--- src/rtl/uart_pkg.sv ---
// Shared types and defaults for the UART packet receive path.
package uart_pkg;

  typedef enum logic [2:0] {
    HUNT,
    LEN,
    PAYLOAD,
    CHKSUM,
    HOLD
  } state_t;

  typedef enum logic [2:0] {
    ERR_NONE    = 3'd0,
    ERR_PARITY  = 3'd1,
    ERR_BAD_LEN = 3'd2,
    ERR_CHKSUM  = 3'd3,
    ERR_TIMEOUT = 3'd4,
    ERR_OVERRUN = 3'd5
  } err_code_t;

  localparam logic [7:0] HDR_BYTE_DEFAULT = 8'hA5;

endpackage

--- src/rtl/pkt_timeout_cnt.sv ---
// Inter-byte watchdog: counts enabled cycles since the last clear and flags
// the cycle on which the count would reach TIMEOUT_CYC.
module pkt_timeout_cnt #(
  parameter int unsigned TIMEOUT_CYC = 50000
) (
  input  logic clk,
  input  logic rst_n,
  input  logic clr,
  input  logic en,
  output logic expire
);

  localparam int unsigned CW = $clog2(TIMEOUT_CYC + 1);

  logic [CW-1:0] cnt;

  // Count enabled cycles; a clear always wins.
  always_ff @(posedge clk or negedge rst_n) begin
    if (!rst_n) begin
      cnt <= '0;
    end else if (clr) begin
      cnt <= '0;
    end else if (en) begin
      cnt <= cnt + CW'(1);
    end
  end

  // Expiry is masked by clr so a byte arriving on the last allowed cycle wins.
  always_comb begin
    expire = en && !clr && (cnt == CW'(TIMEOUT_CYC - 1));
  end

endmodule

--- src/rtl/uart_rx_pkt_ctrl.sv ---
// Packet sequencer behind the UART receiver: header, length, payload, XOR
// checksum; writes payload to an external buffer and hands the packet over
// with a valid/ack handshake.
module uart_rx_pkt_ctrl
  import uart_pkg::*;
#(
  parameter int unsigned         FRAME_WD    = 8,
  parameter logic [FRAME_WD-1:0] HDR_BYTE    = FRAME_WD'(HDR_BYTE_DEFAULT),
  parameter int unsigned         MAX_LEN     = 16,
  parameter int unsigned         TIMEOUT_CYC = 50000
) (
  input  logic                         clk,
  input  logic                         rst_n,
  input  logic [FRAME_WD-1:0]          rx_frame,
  input  logic                         rx_done,
  input  logic                         frame_error,
  output logic                         buf_wr_en,
  output logic [$clog2(MAX_LEN)-1:0]   buf_wr_addr,
  output logic [FRAME_WD-1:0]          buf_wr_data,
  output logic                         pkt_valid,
  output logic [$clog2(MAX_LEN+1)-1:0] pkt_len,
  input  logic                         pkt_ack,
  output logic                         err_pulse,
  output logic [2:0]                   err_code,
  output logic                         busy
);

  localparam int unsigned AW = $clog2(MAX_LEN);
  localparam int unsigned LW = $clog2(MAX_LEN + 1);

  state_t              state;
  logic [LW-1:0]       len_q;
  logic [AW-1:0]       idx_q;
  logic [FRAME_WD-1:0] chk_q;
  logic                tmo_en;
  logic                tmo_clr;
  logic                tmo_expire;
  logic                len_bad;
  logic                idx_last;

  // Watchdog runs only while a packet is being collected.
  always_comb begin
    tmo_en   = (state == LEN) || (state == PAYLOAD) || (state == CHKSUM);
    tmo_clr  = rx_done || !tmo_en;
    len_bad  = (rx_frame == '0) || (rx_frame > FRAME_WD'(MAX_LEN));
    idx_last = (LW'(idx_q) == len_q - LW'(1));
  end

  pkt_timeout_cnt #(
    .TIMEOUT_CYC(TIMEOUT_CYC)
  ) u_tmo (
    .clk   (clk),
    .rst_n (rst_n),
    .clr   (tmo_clr),
    .en    (tmo_en),
    .expire(tmo_expire)
  );

  // Packet FSM with registered outputs; busy tracks the next state != HUNT.
  always_ff @(posedge clk or negedge rst_n) begin
    if (!rst_n) begin
      state       <= HUNT;
      len_q       <= '0;
      idx_q       <= '0;
      chk_q       <= '0;
      buf_wr_en   <= 1'b0;
      buf_wr_addr <= '0;
      buf_wr_data <= '0;
      pkt_valid   <= 1'b0;
      pkt_len     <= '0;
      err_pulse   <= 1'b0;
      err_code    <= '0;
      busy        <= 1'b0;
    end else begin
      buf_wr_en <= 1'b0;
      err_pulse <= 1'b0;
      case (state)
        HUNT: begin
          if (rx_done && !frame_error && rx_frame == HDR_BYTE) begin
            state <= LEN;
            busy  <= 1'b1;
          end
        end
        LEN: begin
          if (rx_done) begin
            if (frame_error || len_bad) begin
              err_pulse <= 1'b1;
              err_code  <= frame_error ? ERR_PARITY : ERR_BAD_LEN;
              state     <= HUNT;
              busy      <= 1'b0;
            end else begin
              len_q <= LW'(rx_frame);
              chk_q <= rx_frame;
              idx_q <= '0;
              state <= PAYLOAD;
            end
          end else if (tmo_expire) begin
            err_pulse <= 1'b1;
            err_code  <= ERR_TIMEOUT;
            state     <= HUNT;
            busy      <= 1'b0;
          end
        end
        PAYLOAD: begin
          if (rx_done) begin
            if (frame_error) begin
              err_pulse <= 1'b1;
              err_code  <= ERR_PARITY;
              state     <= HUNT;
              busy      <= 1'b0;
            end else begin
              buf_wr_en   <= 1'b1;
              buf_wr_addr <= idx_q;
              buf_wr_data <= rx_frame;
              chk_q       <= chk_q ^ rx_frame;
              if (idx_last) begin
                state <= CHKSUM;
              end else begin
                idx_q <= idx_q + AW'(1);
              end
            end
          end else if (tmo_expire) begin
            err_pulse <= 1'b1;
            err_code  <= ERR_TIMEOUT;
            state     <= HUNT;
            busy      <= 1'b0;
          end
        end
        CHKSUM: begin
          if (rx_done) begin
            if (!frame_error && rx_frame == chk_q) begin
              pkt_valid <= 1'b1;
              pkt_len   <= len_q;
              state     <= HOLD;
            end else begin
              err_pulse <= 1'b1;
              err_code  <= frame_error ? ERR_PARITY : ERR_CHKSUM;
              state     <= HUNT;
              busy      <= 1'b0;
            end
          end else if (tmo_expire) begin
            err_pulse <= 1'b1;
            err_code  <= ERR_TIMEOUT;
            state     <= HUNT;
            busy      <= 1'b0;
          end
        end
        HOLD: begin
          if (rx_done) begin
            err_pulse <= 1'b1;
            err_code  <= ERR_OVERRUN;
          end
          if (pkt_ack) begin
            pkt_valid <= 1'b0;
            state     <= HUNT;
            busy      <= 1'b0;
          end
        end
        default: begin
          state <= HUNT;
          busy  <= 1'b0;
        end
      endcase
    end
  end

endmodule

--- config.mk ---
export PLATFORM = ihp-sg13g2
export DESIGN_NAME = uart_rx_pkt_ctrl
export DESIGN_NICKNAME = d
export VERILOG_FILES = /design/src/rtl/uart_pkg.sv /design/src/rtl/pkt_timeout_cnt.sv /design/src/rtl/uart_rx_pkt_ctrl.sv
export SDC_FILE = /design/constraint.sdc
export NUM_CORES = 1
export LEC_CHECK = 0
export BUFFER_PORTS_ARGS = -buffer_cell sg13g2_buf_2
export CELL_PAD_IN_SITES_DETAIL_PLACEMENT = 1
export CELL_PAD_IN_SITES_GLOBAL_PLACEMENT = 1
export CORE_MARGIN = 25
export CORE_UTILIZATION = 47
export CTS_CLUSTER_DIAMETER = 80
export DETAILED_ROUTE_END_ITERATION = 8
export PLACE_DENSITY_LB_ADDON = 0.1
export RECOVER_POWER = 50
export SYNTH_ARGS = -nofsm -noshare
export SYNTH_HDL_FRONTEND = slang
export SYNTH_SLANG_ARGS = --single-unit
--- constraint.sdc ---
create_clock -name clk -period 1.8 [get_ports clk]
set_clock_uncertainty 0.1 [all_clocks]
set_input_delay 0.09 -clock clk [delete_from_list [all_inputs] [get_ports clk]]
set_output_delay 0.09 -clock clk [all_outputs]
set_load 0.02 [all_outputs]
==> metrics.log, run 1 <==
[metrics] net total in the final layout: approximately 410
[metrics] maximum clock path buffer count: 2
[metrics] routed via count: around 2,500
[metrics] vias in the first global route: 2,686
[metrics] drt drc: 0
[metrics] crit path max fanout: 8
[metrics] number of antenna violations at the first check in global routing: 0
[metrics] initial cell density of the core: 0.487
[metrics] overflow left after global routing: 0
[metrics] cell with the biggest individual delay on the critical path: sg13g2_dlygate4sd3_1
[metrics] number of setup violations in the final report: 0
[metrics] reported leakage power: a little over 300 nW
[metrics] fraction of synthesized cell area taken by the top area cell type: 0.526
[metrics] leading post-synthesis cells by instance count: 60 x sg13g2_dfrbpq_1, 31 x sg13g2_nor2_1, 30 x sg13g2_o21ai_1
[metrics] violations in the final reports: fanout limit
[metrics] antenna viol nets, final: 0
[metrics] unrepaired setup endpoints after global routing: false
[metrics] GR Util All Layers: 0.0603
[metrics] maximum resistive drop on vdd: 6.34 mV
[metrics] height of the die: roughly 160 um
[metrics] CTS-repair resized insts: 0
[metrics] number of primary I/O pins: 37
[metrics] max-fanout violation count: 1
[metrics] sum of Metal4 wire segment lengths after detailed routing: 120 um
[metrics] global-route wire length before repair: 17,300 um
[metrics] sequential fraction of the synthesis area: 0.526
[metrics] WP buf/inv: 3
[metrics] Core ar.: ~0.011 mm^2
[metrics] number of distinct library cells after synthesis: 35
[metrics] RePlAce Congestion: roughly 0.5
[metrics] Metal3 routed WL: 5020 um
[metrics] cell class contributing the biggest share of worst-path delay: buffers and inverters
[metrics] Final TNS setup: 0 ns
[metrics] Crit path arrival time: 1.70 ns
[metrics] clock-pin slew of the registers on the worst-case setup and hold paths: 0.03 ns
[metrics] vias per cell: between 6 and 7
[metrics] power per unit of standard cell area: between 500 and 600 mW/mm^2
[metrics] worst-case setup slack after placement: about 0.27 ns
[metrics] area of the die: between 0.02 and 0.03 mm^2
[metrics] 1st-iter DRT viols: 169
[metrics] slowest stage delay, CP: around 0.37 ns
[metrics] Metal2 layer wirelength in the final routing: approximately 5700 um
[metrics] Avg Synthesized Cell Area: approximately 18 um^2
[metrics] total power: 3.70 mW
[metrics] count of final hold-check violations: 0
[metrics] Min Clock Period, post-route: 1.58 ns
[metrics] number of buffers created by CTS: 17
[metrics] result of the run: finished with violations
[metrics] count of mapped cells out of synthesis: 317
[metrics] share of post-route cells with drive strength above 1: 0.0960
[metrics] critical path type: in -> reg
[metrics] Die Width: 159 um
[metrics] pin count of the biggest net entering global routing: 17
[metrics] total standard cell area after synthesis: approximately 0.0056 mm^2
[metrics] Ys Warns: 1
[metrics] input/output buffers: 36
[metrics] area of all placed cells without fillers: approximately 0.0065 mm^2
[metrics] portion of the clock cycle consumed by the worst path in the final layout: 0.875
[metrics] detailed-placement wirelength estimate: 8110 um
[metrics] top cells by area, synth: sg13g2_dfrbpq_1 53%, sg13g2_mux2_1 5.2%, sg13g2_o21ai_1 4.9%
[metrics] net count after synthesis: 330
[metrics] TritonCTS clock tree: built
[metrics] worst slew slack as a fraction of its limit: 0.879
[metrics] measured slew at the worst slew-check pin: just over 0.3 ns
[metrics] antenna cell count: 0
[metrics] class of the tightest hold or removal check: in -> reg
[metrics] total iterations of the first detailed-routing run: 4
[metrics] setup slack, reg-to-reg: 0.33 ns
[metrics] total wirelength of the detailed-routed design: roughly 11,000 um
[metrics] Slew Limit Fails: 0
[metrics] maximum clock rate: about 630 MHz
[metrics] worst hold slack after final layout: 0.0969 ns
[metrics] well tap count: 0
[metrics] count of clock tree sinks: 60
[metrics] post-detailed-route wirelength per cell: about 27 um
[metrics] Worst path most repeated cell: sg13g2_buf_2
[metrics] worst skew pair latency: about 0.34 ns
[metrics] library cell with the largest summed area after synthesis: sg13g2_dfrbpq_1
[metrics] cell-by-cell listing of the critical path: dlygate4sd3_1 -> buf_2 -> nor4_2 -> xnor2_1 -> nand4_1 -> buf_2 -> a21oi_1 -> nor2_1
[metrics] Critical Path End Type: flip-flop
[metrics] count of H-tree levels built during CTS: 4
[metrics] final critical-path setup slack: between 0.2 and 0.25 ns
[metrics] instance area after placement: between 0.005 and 0.006 mm^2
[metrics] critical path launch point type: primary input
[metrics] root cell of the clock tree: sg13g2_buf_4
[metrics] synthesis-stage register bit count: 60
[metrics] worst path required time: 1.92 ns
[metrics] P&R area growth vs syn: 16.5%
[metrics] # Max-Cap Violations: 0
[metrics] most frequent cell after synthesis: sg13g2_dfrbpq_1
[metrics] commonest register cell after synthesis: sg13g2_dfrbpq_1
[metrics] number of cell rows: 28
==> sequential cells by signal (all words and copies together), names as in the netlist <==
signal       count
idx_q            4
pkt_valid        1
state            3
len_q            5
err_code         3
pkt_len          5
buf_wr_data      8
err_pulse        1
buf_wr_en        1
u_tmo.cnt       16
chk_q            8
busy             1
buf_wr_addr      4
==> worst paths after layout <==
kind | from | depth (start not counted) | to
worst max-delay path | rx_frame[3] | 8 | chk_q[3]$_DFFE_PN0P_
min in group asynchronous | rst_n | 2 | u_tmo.cnt[0]$_DFF_PN0_
worst max register to register | state[2]$_DFFE_PN0P_ | 6 | idx_q[3]$_DFFE_PN0P_
worst min-delay path | frame_error | 4 | len_q[2]$_DFFE_PN0P_
max in group asynchronous | rst_n | 4 | buf_wr_data[6]$_DFFE_PN0P_
worst min register to register | buf_wr_addr[3]$_DFFE_PN0P_ | 2 | buf_wr_addr[3]$_DFFE_PN0P_
==> logic make-up (layout without fill, tap and decap cells) <==
logic type / Yosys count / count (layout) / synth area share
AND/OR/NAND/NOR: 130 / 130 / 0.222
flip-flops: 60 / 60 / 0.526
AO/OA/AOI/OAI: 52 / 52 / 0.0870
buffers and inverters: 32 / 111 / 0.0429
XOR/XNOR: 27 / 27 / 0.0701
multiplexers: 16 / 16 / 0.0519
==> through the flow <==
stage	cells	util
after floorplan	317	-
after global placement	364	0.519
after detailed placement	364	0.519
after CTS	396	0.571
after global routing	396	0.567
final	396	0.567
==> area by class of cell <==
class                      instances  area, um^2
clock buffer                      17         392
clock inverter                     4        21.8
fill                             745        4970
inverter                          16        87.1
multi-input combinational        225        2410
sequential                        60        2940
timing repair buffer              74         659
==> where the power goes <==
part           internal (mW)  switching [mW]
logic                  0.200           0.300
clock network          0.676           0.387
registers               2.03          0.0988
==> metal layers <==
layer | track usage | part of all wire
Metal5 | 0 | 0
Metal3 | 0.0986 | 0.46
Metal2 | 0.148 | 0.53
Metal4 | 0 | 0.011
==> layout by cell type (no fill, tap or decap), types with 2 or more instances in the layout <==
| cell type | synthesis | layout |
|---|---|---|
| sg13g2_nor3_2 | 2 | 2 |
| sg13g2_or2_1 | 2 | 2 |
| sg13g2_dlygate4sd3_1 | 0 | 11 |
| sg13g2_and3_1 | 3 | 3 |
| sg13g2_buf_2 | 3 | 12 |
| sg13g2_inv_1 | 16 | 20 |
| sg13g2_xor2_1 | 18 | 18 |
| sg13g2_buf_1 | 10 | 51 |
| sg13g2_nor2_1 | 31 | 31 |
| sg13g2_o21ai_1 | 30 | 30 |
| sg13g2_nor4_1 | 9 | 9 |
| sg13g2_buf_8 | 1 | 16 |
| sg13g2_and2_1 | 2 | 2 |
| sg13g2_nor3_1 | 4 | 4 |
| sg13g2_a21oi_1 | 17 | 17 |
| sg13g2_nand4_1 | 8 | 8 |
| sg13g2_dfrbpq_1 | 60 | 60 |
| sg13g2_mux2_1 | 16 | 16 |
| sg13g2_nand2_1 | 22 | 22 |
| sg13g2_or3_1 | 4 | 4 |
| sg13g2_and4_1 | 5 | 5 |
| sg13g2_nand3b_1 | 2 | 2 |
| sg13g2_nand3_1 | 18 | 18 |
| sg13g2_a22oi_1 | 3 | 3 |
| sg13g2_xnor2_1 | 9 | 9 |
| sg13g2_nor4_2 | 3 | 3 |
| sg13g2_nand2b_1 | 4 | 4 |
| sg13g2_nor2b_1 | 6 | 6 |
==> what timing repair did <==
action | 4_1_cts | 5_1_grt
setup endpoints to repair | 0 | 0
endpoints found under the hold margin | 28 | 0
hold buffers | 11 | 0
setup buffers | 0 | 0
==> worst reg2reg max path, delay by kind of cell (launching register included) <==
kind	cells	stage delay [ns]
compound gates	2	0.26
flops	1	0.25
simple gates	4	0.74
No activity file was read; power rests on OpenSTA's default activity.
==> run 2: changes to the inputs <==
--- a/config.mk
+++ b/config.mk
@@ -5,11 +5,12 @@
 export SDC_FILE = /design/constraint.sdc
 export NUM_CORES = 1
 export LEC_CHECK = 0
+export ABC_AREA = 1
 export BUFFER_PORTS_ARGS = -buffer_cell sg13g2_buf_2
 export CELL_PAD_IN_SITES_DETAIL_PLACEMENT = 1
 export CELL_PAD_IN_SITES_GLOBAL_PLACEMENT = 1
 export CORE_MARGIN = 25
-export CORE_UTILIZATION = 47
+export CORE_UTILIZATION = 46
 export CTS_CLUSTER_DIAMETER = 80
 export DETAILED_ROUTE_END_ITERATION = 8
 export PLACE_DENSITY_LB_ADDON = 0.1
==> metrics.log, run 2 <==
[metrics] area of the die: 0.0252 mm^2
[metrics] WHS Endpoint: buf_wr_addr[0]$_DFFE_PN0P_
[metrics] worst path required time: 1.93 ns
[metrics] Core ar.: between 0.01 and 0.015 mm^2
[metrics] antenna cell count: 0
[metrics] number of setup violations in the final report: 0
[metrics] power per unit of standard cell area: between 500 and 600 mW/mm^2
[metrics] detailed-placement wirelength estimate: between 8000 and 9000 um
[metrics] reported leakage power: ~300 nW
[metrics] RePlAce Congestion: 0.494
[metrics] number of distinct library cells after synthesis: 24
[metrics] routed via count: ~2,700
[metrics] result of the run: finished with violations
[metrics] count of H-tree levels built during CTS: 4
[metrics] count of mapped cells out of synthesis: 360
[metrics] cell with the biggest individual delay on the critical path: sg13g2_nand4_1
[metrics] height of the die: around 160 um
[metrics] final critical-path setup slack: 0.189 ns
[metrics] setup slack, reg-to-reg: 0.19 ns
[metrics] Slew Limit Fails: 0
[metrics] vias per cell: 5.89
[metrics] root cell of the clock tree: sg13g2_buf_4
[metrics] top cells by area, synth: sg13g2_dfrbpq_1 54%, sg13g2_nand2_1 8.0%, sg13g2_o21ai_1 7.3%
[metrics] maximum clock rate: between 600 and 700 MHz
[metrics] worst slew slack as a fraction of its limit: 0.874
[metrics] Crit path arrival time: ~1.7 ns
[metrics] critical path launch point type: flip-flop
[metrics] slowest stage delay, CP: 0.23 ns
[metrics] WP buf/inv: 0
[metrics] # Max-Cap Violations: 0
[metrics] number of antenna violations at the first check in global routing: 0
[metrics] drt drc: 0
[metrics] max-fanout violation count: 1
[metrics] leading post-synthesis cells by instance count: 60 x sg13g2_dfrbpq_1, 60 x sg13g2_nand2_1, 48 x sg13g2_inv_1
[metrics] number of stages on the worst hold path: 2
[metrics] sequential fraction of the synthesis area: 0.540
[metrics] number of cell rows: 28
[metrics] portion of the clock cycle consumed by the worst path in the final layout: 0.895
[metrics] pin count of the biggest net entering global routing: 17
[metrics] Reg2Reg Capture Point: u_tmo.cnt[15]$_DFF_PN0_
[metrics] worst skew pair latency: around 0.34 ns
[metrics] leading cell types in the layout, fill and taps excluded: 60 x sg13g2_nand2_1, 60 x sg13g2_dfrbpq_1, 56 x sg13g2_buf_1
[metrics] share of post-route cells with drive strength above 1: 0.0778
[metrics] post-detailed-route wirelength per cell: ~25 um
[metrics] maximum clock path buffer count: 2
[metrics] number of cells in the design after placement: approximately 420
[metrics] initial cell density of the core: 0.476
[metrics] worst-case setup slack after placement: between 0.2 and 0.25 ns
[metrics] Ys Warns: 1
[metrics] number of primary I/O pins: 37
[metrics] unrepaired setup endpoints after global routing: false
[metrics] total wirelength of the detailed-routed design: approximately 11,000 um
[metrics] largest registers: u_tmo.cnt (16), buf_wr_data (8), chk_q (8)
[metrics] overflow left after global routing: 0
[metrics] Worst Min Path Start: buf_wr_addr[0]$_DFFE_PN0P_
[metrics] commonest register cell after synthesis: sg13g2_dfrbpq_1
[metrics] number of buffers created by CTS: 17
[metrics] library cell with the largest summed area after synthesis: sg13g2_dfrbpq_1
[metrics] Min Clock Period, post-route: roughly 1.6 ns
[metrics] count of final hold-check violations: 0
[metrics] input/output buffers: 36
[metrics] CTS-repair resized insts: 0
[metrics] global-route wire length before repair: about 18,000 um
[metrics] antenna viol nets, final: 0
[metrics] critical path type: reg -> reg
[metrics] depth of the worst register-to-register path: 9
[metrics] well tap count: 0
[metrics] violations in the final reports: fanout limit
[metrics] measured slew at the worst slew-check pin: 0.317 ns
[metrics] maximum resistive drop on vdd: slightly below 5 mV
[metrics] register ranked first by flip-flop count: u_tmo.cnt
[metrics] clock-pin slew of the registers on the worst-case setup and hold paths: about 0.030 ns
[metrics] crit path max fanout: 4
[metrics] cell-by-cell listing of the critical path: nand2_2 -> nor3_2 -> nand4_1 -> nor3_2 -> nand3_1 -> nor3_2 -> nand3_1 -> nand2_1 -> nor2b_2
[metrics] max FFs per register: 16
[metrics] total iterations of the first detailed-routing run: 4
[metrics] count of clock tree sinks: 60
[metrics] non-filler instance count after layout: 450
[metrics] Avg Synthesized Cell Area: ~15 um^2
[metrics] 1st-iter DRT viols: approximately 140
[metrics] GR Util All Layers: 0.0617
[metrics] vias in the first global route: ~2,800
[metrics] P&R area growth vs syn: 19.1%
[metrics] Critical Path End Type: flip-flop
[metrics] reg-to-reg startpoint: u_tmo.cnt[0]$_DFF_PN0_
[metrics] net total in the final layout: around 460
[metrics] cell class contributing the biggest share of worst-path delay: simple AND/OR/NAND/NOR gates
[metrics] fraction of synthesized cell area taken by the top area cell type: 0.540
[metrics] total standard cell area after synthesis: 0.00544 mm^2
[metrics] net count after synthesis: roughly 370
[metrics] synthesis-stage register bit count: 60
[metrics] TritonCTS clock tree: built
[metrics] Die Width: between 150 and 200 um
[metrics] Final TNS setup: 0 ns
[metrics] class of the tightest hold or removal check: reg -> reg
[metrics] Worst path most repeated cell: sg13g2_nor3_2
-- run 2: area by class of cell --
cell class,count,area [um^2]
Multi-Input combinational cell,243,2170
Sequential cell,60,2940
Clock buffer,17,392
Clock inverter,4,21.8
Inverter,48,261
Fill cell,787,4950
Timing Repair Buffer,78,693
-- run 2: through the flow --
stage | power (mW) | hold WS [ns] | instance area [um^2] | utilization
finish | 3.67 | 0.194 | 6480 | 0.567
floorplan | 2.43 | 0.0715 | 5440 | -
detailed placement | 2.62 | 0.163 | 5910 | 0.517
global route | 3.83 | 0.194 | 6480 | 0.567
CTS | 3.71 | 0.179 | 6520 | 0.570
global placement | 2.61 | 0.155 | 5910 | 0.517
-- run 2: cells by family (layout without fill, tap and decap cells) --
| kind of cell | after synthesis | count (layout) | synth area share |
|---|---|---|---|
| AO/OA/AOI/OAI | 60 | 60 | 0.100 |
| AND/OR/NAND/NOR | 168 | 168 | 0.258 |
| buffers and inverters | 57 | 147 | 0.0607 |
| multiplexers | 1 | 1 | 0.00334 |
| flip-flops | 60 | 60 | 0.540 |
| XOR/XNOR | 14 | 14 | 0.0374 |
-- run 2: where the power goes --
| part | internal [mW] | total [mW] | switching (mW) |
|---|---|---|---|
| registers | 2.05 | 2.12 | 0.0787 |
| logic | 0.188 | 0.479 | 0.292 |
| clock network | 0.675 | 1.06 | 0.386 |
-- run 2: worst min-delay path, cell delays in order, from the launching register on --
cell and delay, ns:
sg13g2_dfrbpq_1 0.18, sg13g2_nand2_1 0.04, sg13g2_o21ai_1 0.04
-- run 2: routing by layer --
layer | wire length, um | global-route usage
Metal2 | 6180 | 0.163
Metal3 | 4670 | 0.0921
Metal4 | 207 | 0
Metal5 | 0 | 0
-- run 2: timing repair --
action                     in CTS  in global routing
setup buffers                   0                  1
hold buffers                   12                  0
setup endpoints to repair       0                  1
hold endpoints to repair       27                  0
-- run 2: worst max path at each step --
stage	start	endpoint	slack [ns]	cells after the start
detailed placement	u_tmo.cnt[0]$_DFF_PN0_	u_tmo.cnt[15]$_DFF_PN0_	0.23	9
global placement	u_tmo.cnt[0]$_DFF_PN0_	u_tmo.cnt[15]$_DFF_PN0_	0.29	9
floorplan	u_tmo.cnt[0]$_DFF_PN0_	u_tmo.cnt[15]$_DFF_PN0_	0.42	9
global route	u_tmo.cnt[0]$_DFF_PN0_	u_tmo.cnt[15]$_DFF_PN0_	0.02	9
finish	u_tmo.cnt[0]$_DFF_PN0_	u_tmo.cnt[15]$_DFF_PN0_	0.19	9
CTS	u_tmo.cnt[0]$_DFF_PN0_	u_tmo.cnt[15]$_DFF_PN0_	0.20	9
==> run 3: changes to the inputs <==
--- a/config.mk
+++ b/config.mk
@@ -9,6 +9,7 @@
 export BUFFER_PORTS_ARGS = -buffer_cell sg13g2_buf_2
 export CELL_PAD_IN_SITES_DETAIL_PLACEMENT = 1
 export CELL_PAD_IN_SITES_GLOBAL_PLACEMENT = 1
+export CORE_ASPECT_RATIO = 1.25
 export CORE_MARGIN = 25
 export CORE_UTILIZATION = 46
 export CTS_CLUSTER_DIAMETER = 80
==> metrics.log, run 3 (synthesis gave the netlist of run 2 again) <==
[metrics] antenna viol nets, final: 0
[metrics] height of the die: ~170 um
[metrics] cell with the biggest individual delay on the critical path: sg13g2_dfrbpq_1
[metrics] Critical Path End Type: flip-flop
[metrics] max-fanout violation count: 1
[metrics] setup slack, reg-to-reg: slightly below 0.2 ns
[metrics] violations in the final reports: fanout limit
[metrics] worst skew pair latency: between 0.3 and 0.4 ns
[metrics] Final TNS setup: 0 ns
[metrics] post-detailed-route wirelength per cell: between 20 and 25 um
[metrics] area of all placed cells without fillers: between 0.006 and 0.007 mm^2
[metrics] slowest stage delay, CP: 0.22 ns
[metrics] leading cell types in the layout, fill and taps excluded: 60 x sg13g2_nand2_1, 60 x sg13g2_dfrbpq_1, 52 x sg13g2_inv_1
[metrics] RePlAce Congestion: around 0.48
[metrics] largest registers: u_tmo.cnt (16), buf_wr_data (8), chk_q (8)
[metrics] number of primary I/O pins: 37
[metrics] drt drc: 0
[metrics] worst path required time: 1.90 ns
[metrics] crit path max fanout: 7
[metrics] Crit path arrival time: 1.71 ns
[metrics] cell-by-cell listing of the critical path: nor2_1 -> inv_1 -> nand2_1 -> nor2_1 -> inv_1 -> nor3_1 -> inv_1 -> nand3_1 -> a21oi_1 -> nand2_1 -> o21ai_1
[metrics] input/output buffers: 36
[metrics] result of the run: finished with violations
[metrics] Core ar.: around 0.011 mm^2
[metrics] root cell of the clock tree: sg13g2_buf_4
[metrics] portion of the clock cycle consumed by the worst path in the final layout: 0.892
[metrics] # Max-Cap Violations: 0
[metrics] class of the tightest hold or removal check: in -> reg
[metrics] measured slew at the worst slew-check pin: about 0.26 ns
[metrics] Die Width: between 100 and 150 um
[metrics] Slew Limit Fails: 0
[metrics] TritonCTS clock tree: built
[metrics] number of cell rows: 31
[metrics] well tap count: 0
[metrics] max FFs per register: 16
[metrics] total iterations of the first detailed-routing run: 4
[metrics] count of final hold-check violations: 0
[metrics] number of setup violations in the final report: 0
[metrics] power per unit of standard cell area: approximately 560 mW/mm^2
[metrics] 1st-iter DRT viols: around 130
[metrics] register area: about 0.0029 mm^2
[metrics] number of cells in the design after placement: a little over 400
[metrics] depth of the worst register-to-register path: 11
[metrics] maximum resistive drop on vdd: approximately 4.6 mV
[metrics] reg-to-reg startpoint: state[0]$_DFFE_PN0P_
[metrics] vias per cell: about 5.7
[metrics] detailed-placement wirelength estimate: between 8000 and 9000 um
[metrics] clock-pin slew of the registers on the worst-case setup and hold paths: 0.03 ns
[metrics] instance area after placement: a little under 0.006 mm^2
[metrics] unrepaired setup endpoints after global routing: false
[metrics] number of stages on the worst hold path: 5
[metrics] P&R area growth vs syn: 18.7%
[metrics] area of the die: about 0.025 mm^2
[metrics] number of antenna violations at the first check in global routing: 0
[metrics] maximum clock rate: roughly 620 MHz
[metrics] antenna cell count: 0
[metrics] total area of multi-input combinational cells: between 0.002 and 0.0025 mm^2
[metrics] register ranked first by flip-flop count: u_tmo.cnt
[metrics] count of fill cells added during filler insertion: 790
[metrics] critical path launch point type: flip-flop
[metrics] Worst path most repeated cell: sg13g2_inv_1
[metrics] final core utilization: 0.571
[metrics] global-route wire length before repair: approximately 17,000 um
[metrics] reported leakage power: about 290 nW
[metrics] routed via count: 2,565
[metrics] pin count of the biggest net entering global routing: 17
[metrics] initial cell density of the core: 0.481
[metrics] critical path type: reg -> reg
[metrics] Worst Min Path Start: frame_error
[metrics] vias in the first global route: about 2,800
[metrics] worst slew slack as a fraction of its limit: 0.897
[metrics] GR Util All Layers: 0.0620
[metrics] CTS-repair resized insts: 0
[metrics] Reg2Reg Capture Point: err_code[1]$_DFFE_PN0P_
[metrics] maximum clock path buffer count: 2
[metrics] net total in the final layout: 458
[metrics] count of clock tree sinks: 60
[metrics] overflow left after global routing: 0
[metrics] Min Clock Period, post-route: 1.61 ns
[metrics] number of buffers created by CTS: 17
[metrics] total wirelength of the detailed-routed design: 10,600 um
[metrics] WHS Endpoint: err_pulse$_DFF_PN0_
[metrics] share of post-route cells with drive strength above 1: 0.0850
[metrics] count of H-tree levels built during CTS: 4
[metrics] total power: between 3 and 4 mW
[metrics] non-filler instance count after layout: around 450
## run 3: changes by cell type in the layout (fill, tap and decap cells not counted), sizes merged
cell         previous run  this run
dlygate4sd3            12        11
buf                    83        81
## run 3: per-stage QoR
step / hold slack [ns] / setup WS [ns]
final: 0.0226 / 0.194
after global routing: 0.0387 / 0.0258
after CTS: 0.0198 / 0.194
after detailed placement: 0.152 / 0.202
after global placement: 0.146 / 0.264
after floorplan: 0.0715 / 0.418
## run 3: area by class of cell
class | instances | area share
Timing Repair Buffer | 75 | 0.104
Clock inverter | 4 | 0.00337
Inverter | 48 | 0.0405
Multi-Input combinational cell | 243 | 0.336
Sequential cell | 60 | 0.455
Clock buffer | 17 | 0.0607
## run 3: metal layers
metal / part of all wire / GRT usage / routed length, um
Metal3: 0.42 / 0.0930 / 4480
Metal5: 0 / 0 / 0
Metal2: 0.56 / 0.164 / 5950
Metal4: 0.015 / 0 / 160
## run 3: worst max-delay path by stage
stage | slack [ns] | startpoint | cells past startpoint | endpoint
floorplan | 0.42 | u_tmo.cnt[0]$_DFF_PN0_ | 9 | u_tmo.cnt[15]$_DFF_PN0_
global placement | 0.26 | state[0]$_DFFE_PN0P_ | 10 | err_code[2]$_DFFE_PN0P_
detailed placement | 0.20 | state[0]$_DFFE_PN0P_ | 11 | busy$_DFFE_PN0P_
CTS | 0.19 | state[0]$_DFFE_PN0P_ | 11 | err_code[1]$_DFFE_PN0P_
global route | 0.03 | state[0]$_DFFE_PN0P_ | 11 | busy$_DFFE_PN0P_
finish | 0.19 | state[0]$_DFFE_PN0P_ | 11 | err_code[1]$_DFFE_PN0P_
## run 3: power by group
part	switching (mW)	internal (mW)	total [mW]
logic	0.289	0.186	0.475
registers	0.0744	2.05	2.12
clock network	0.373	0.675	1.05
## run 3: critical path, delay by kind of cell, from the launching register on
kind	cells	cell delay [ns]
simple gates	6	0.63
buf+inv	3	0.41
flops	1	0.22
compound gates	2	0.11
## run 3: what timing repair did
action / 4_1_cts / 5_1_grt
hold endpoints to repair: 28 / 0
setup buffers: 0 / 0
hold buffers: 11 / 0
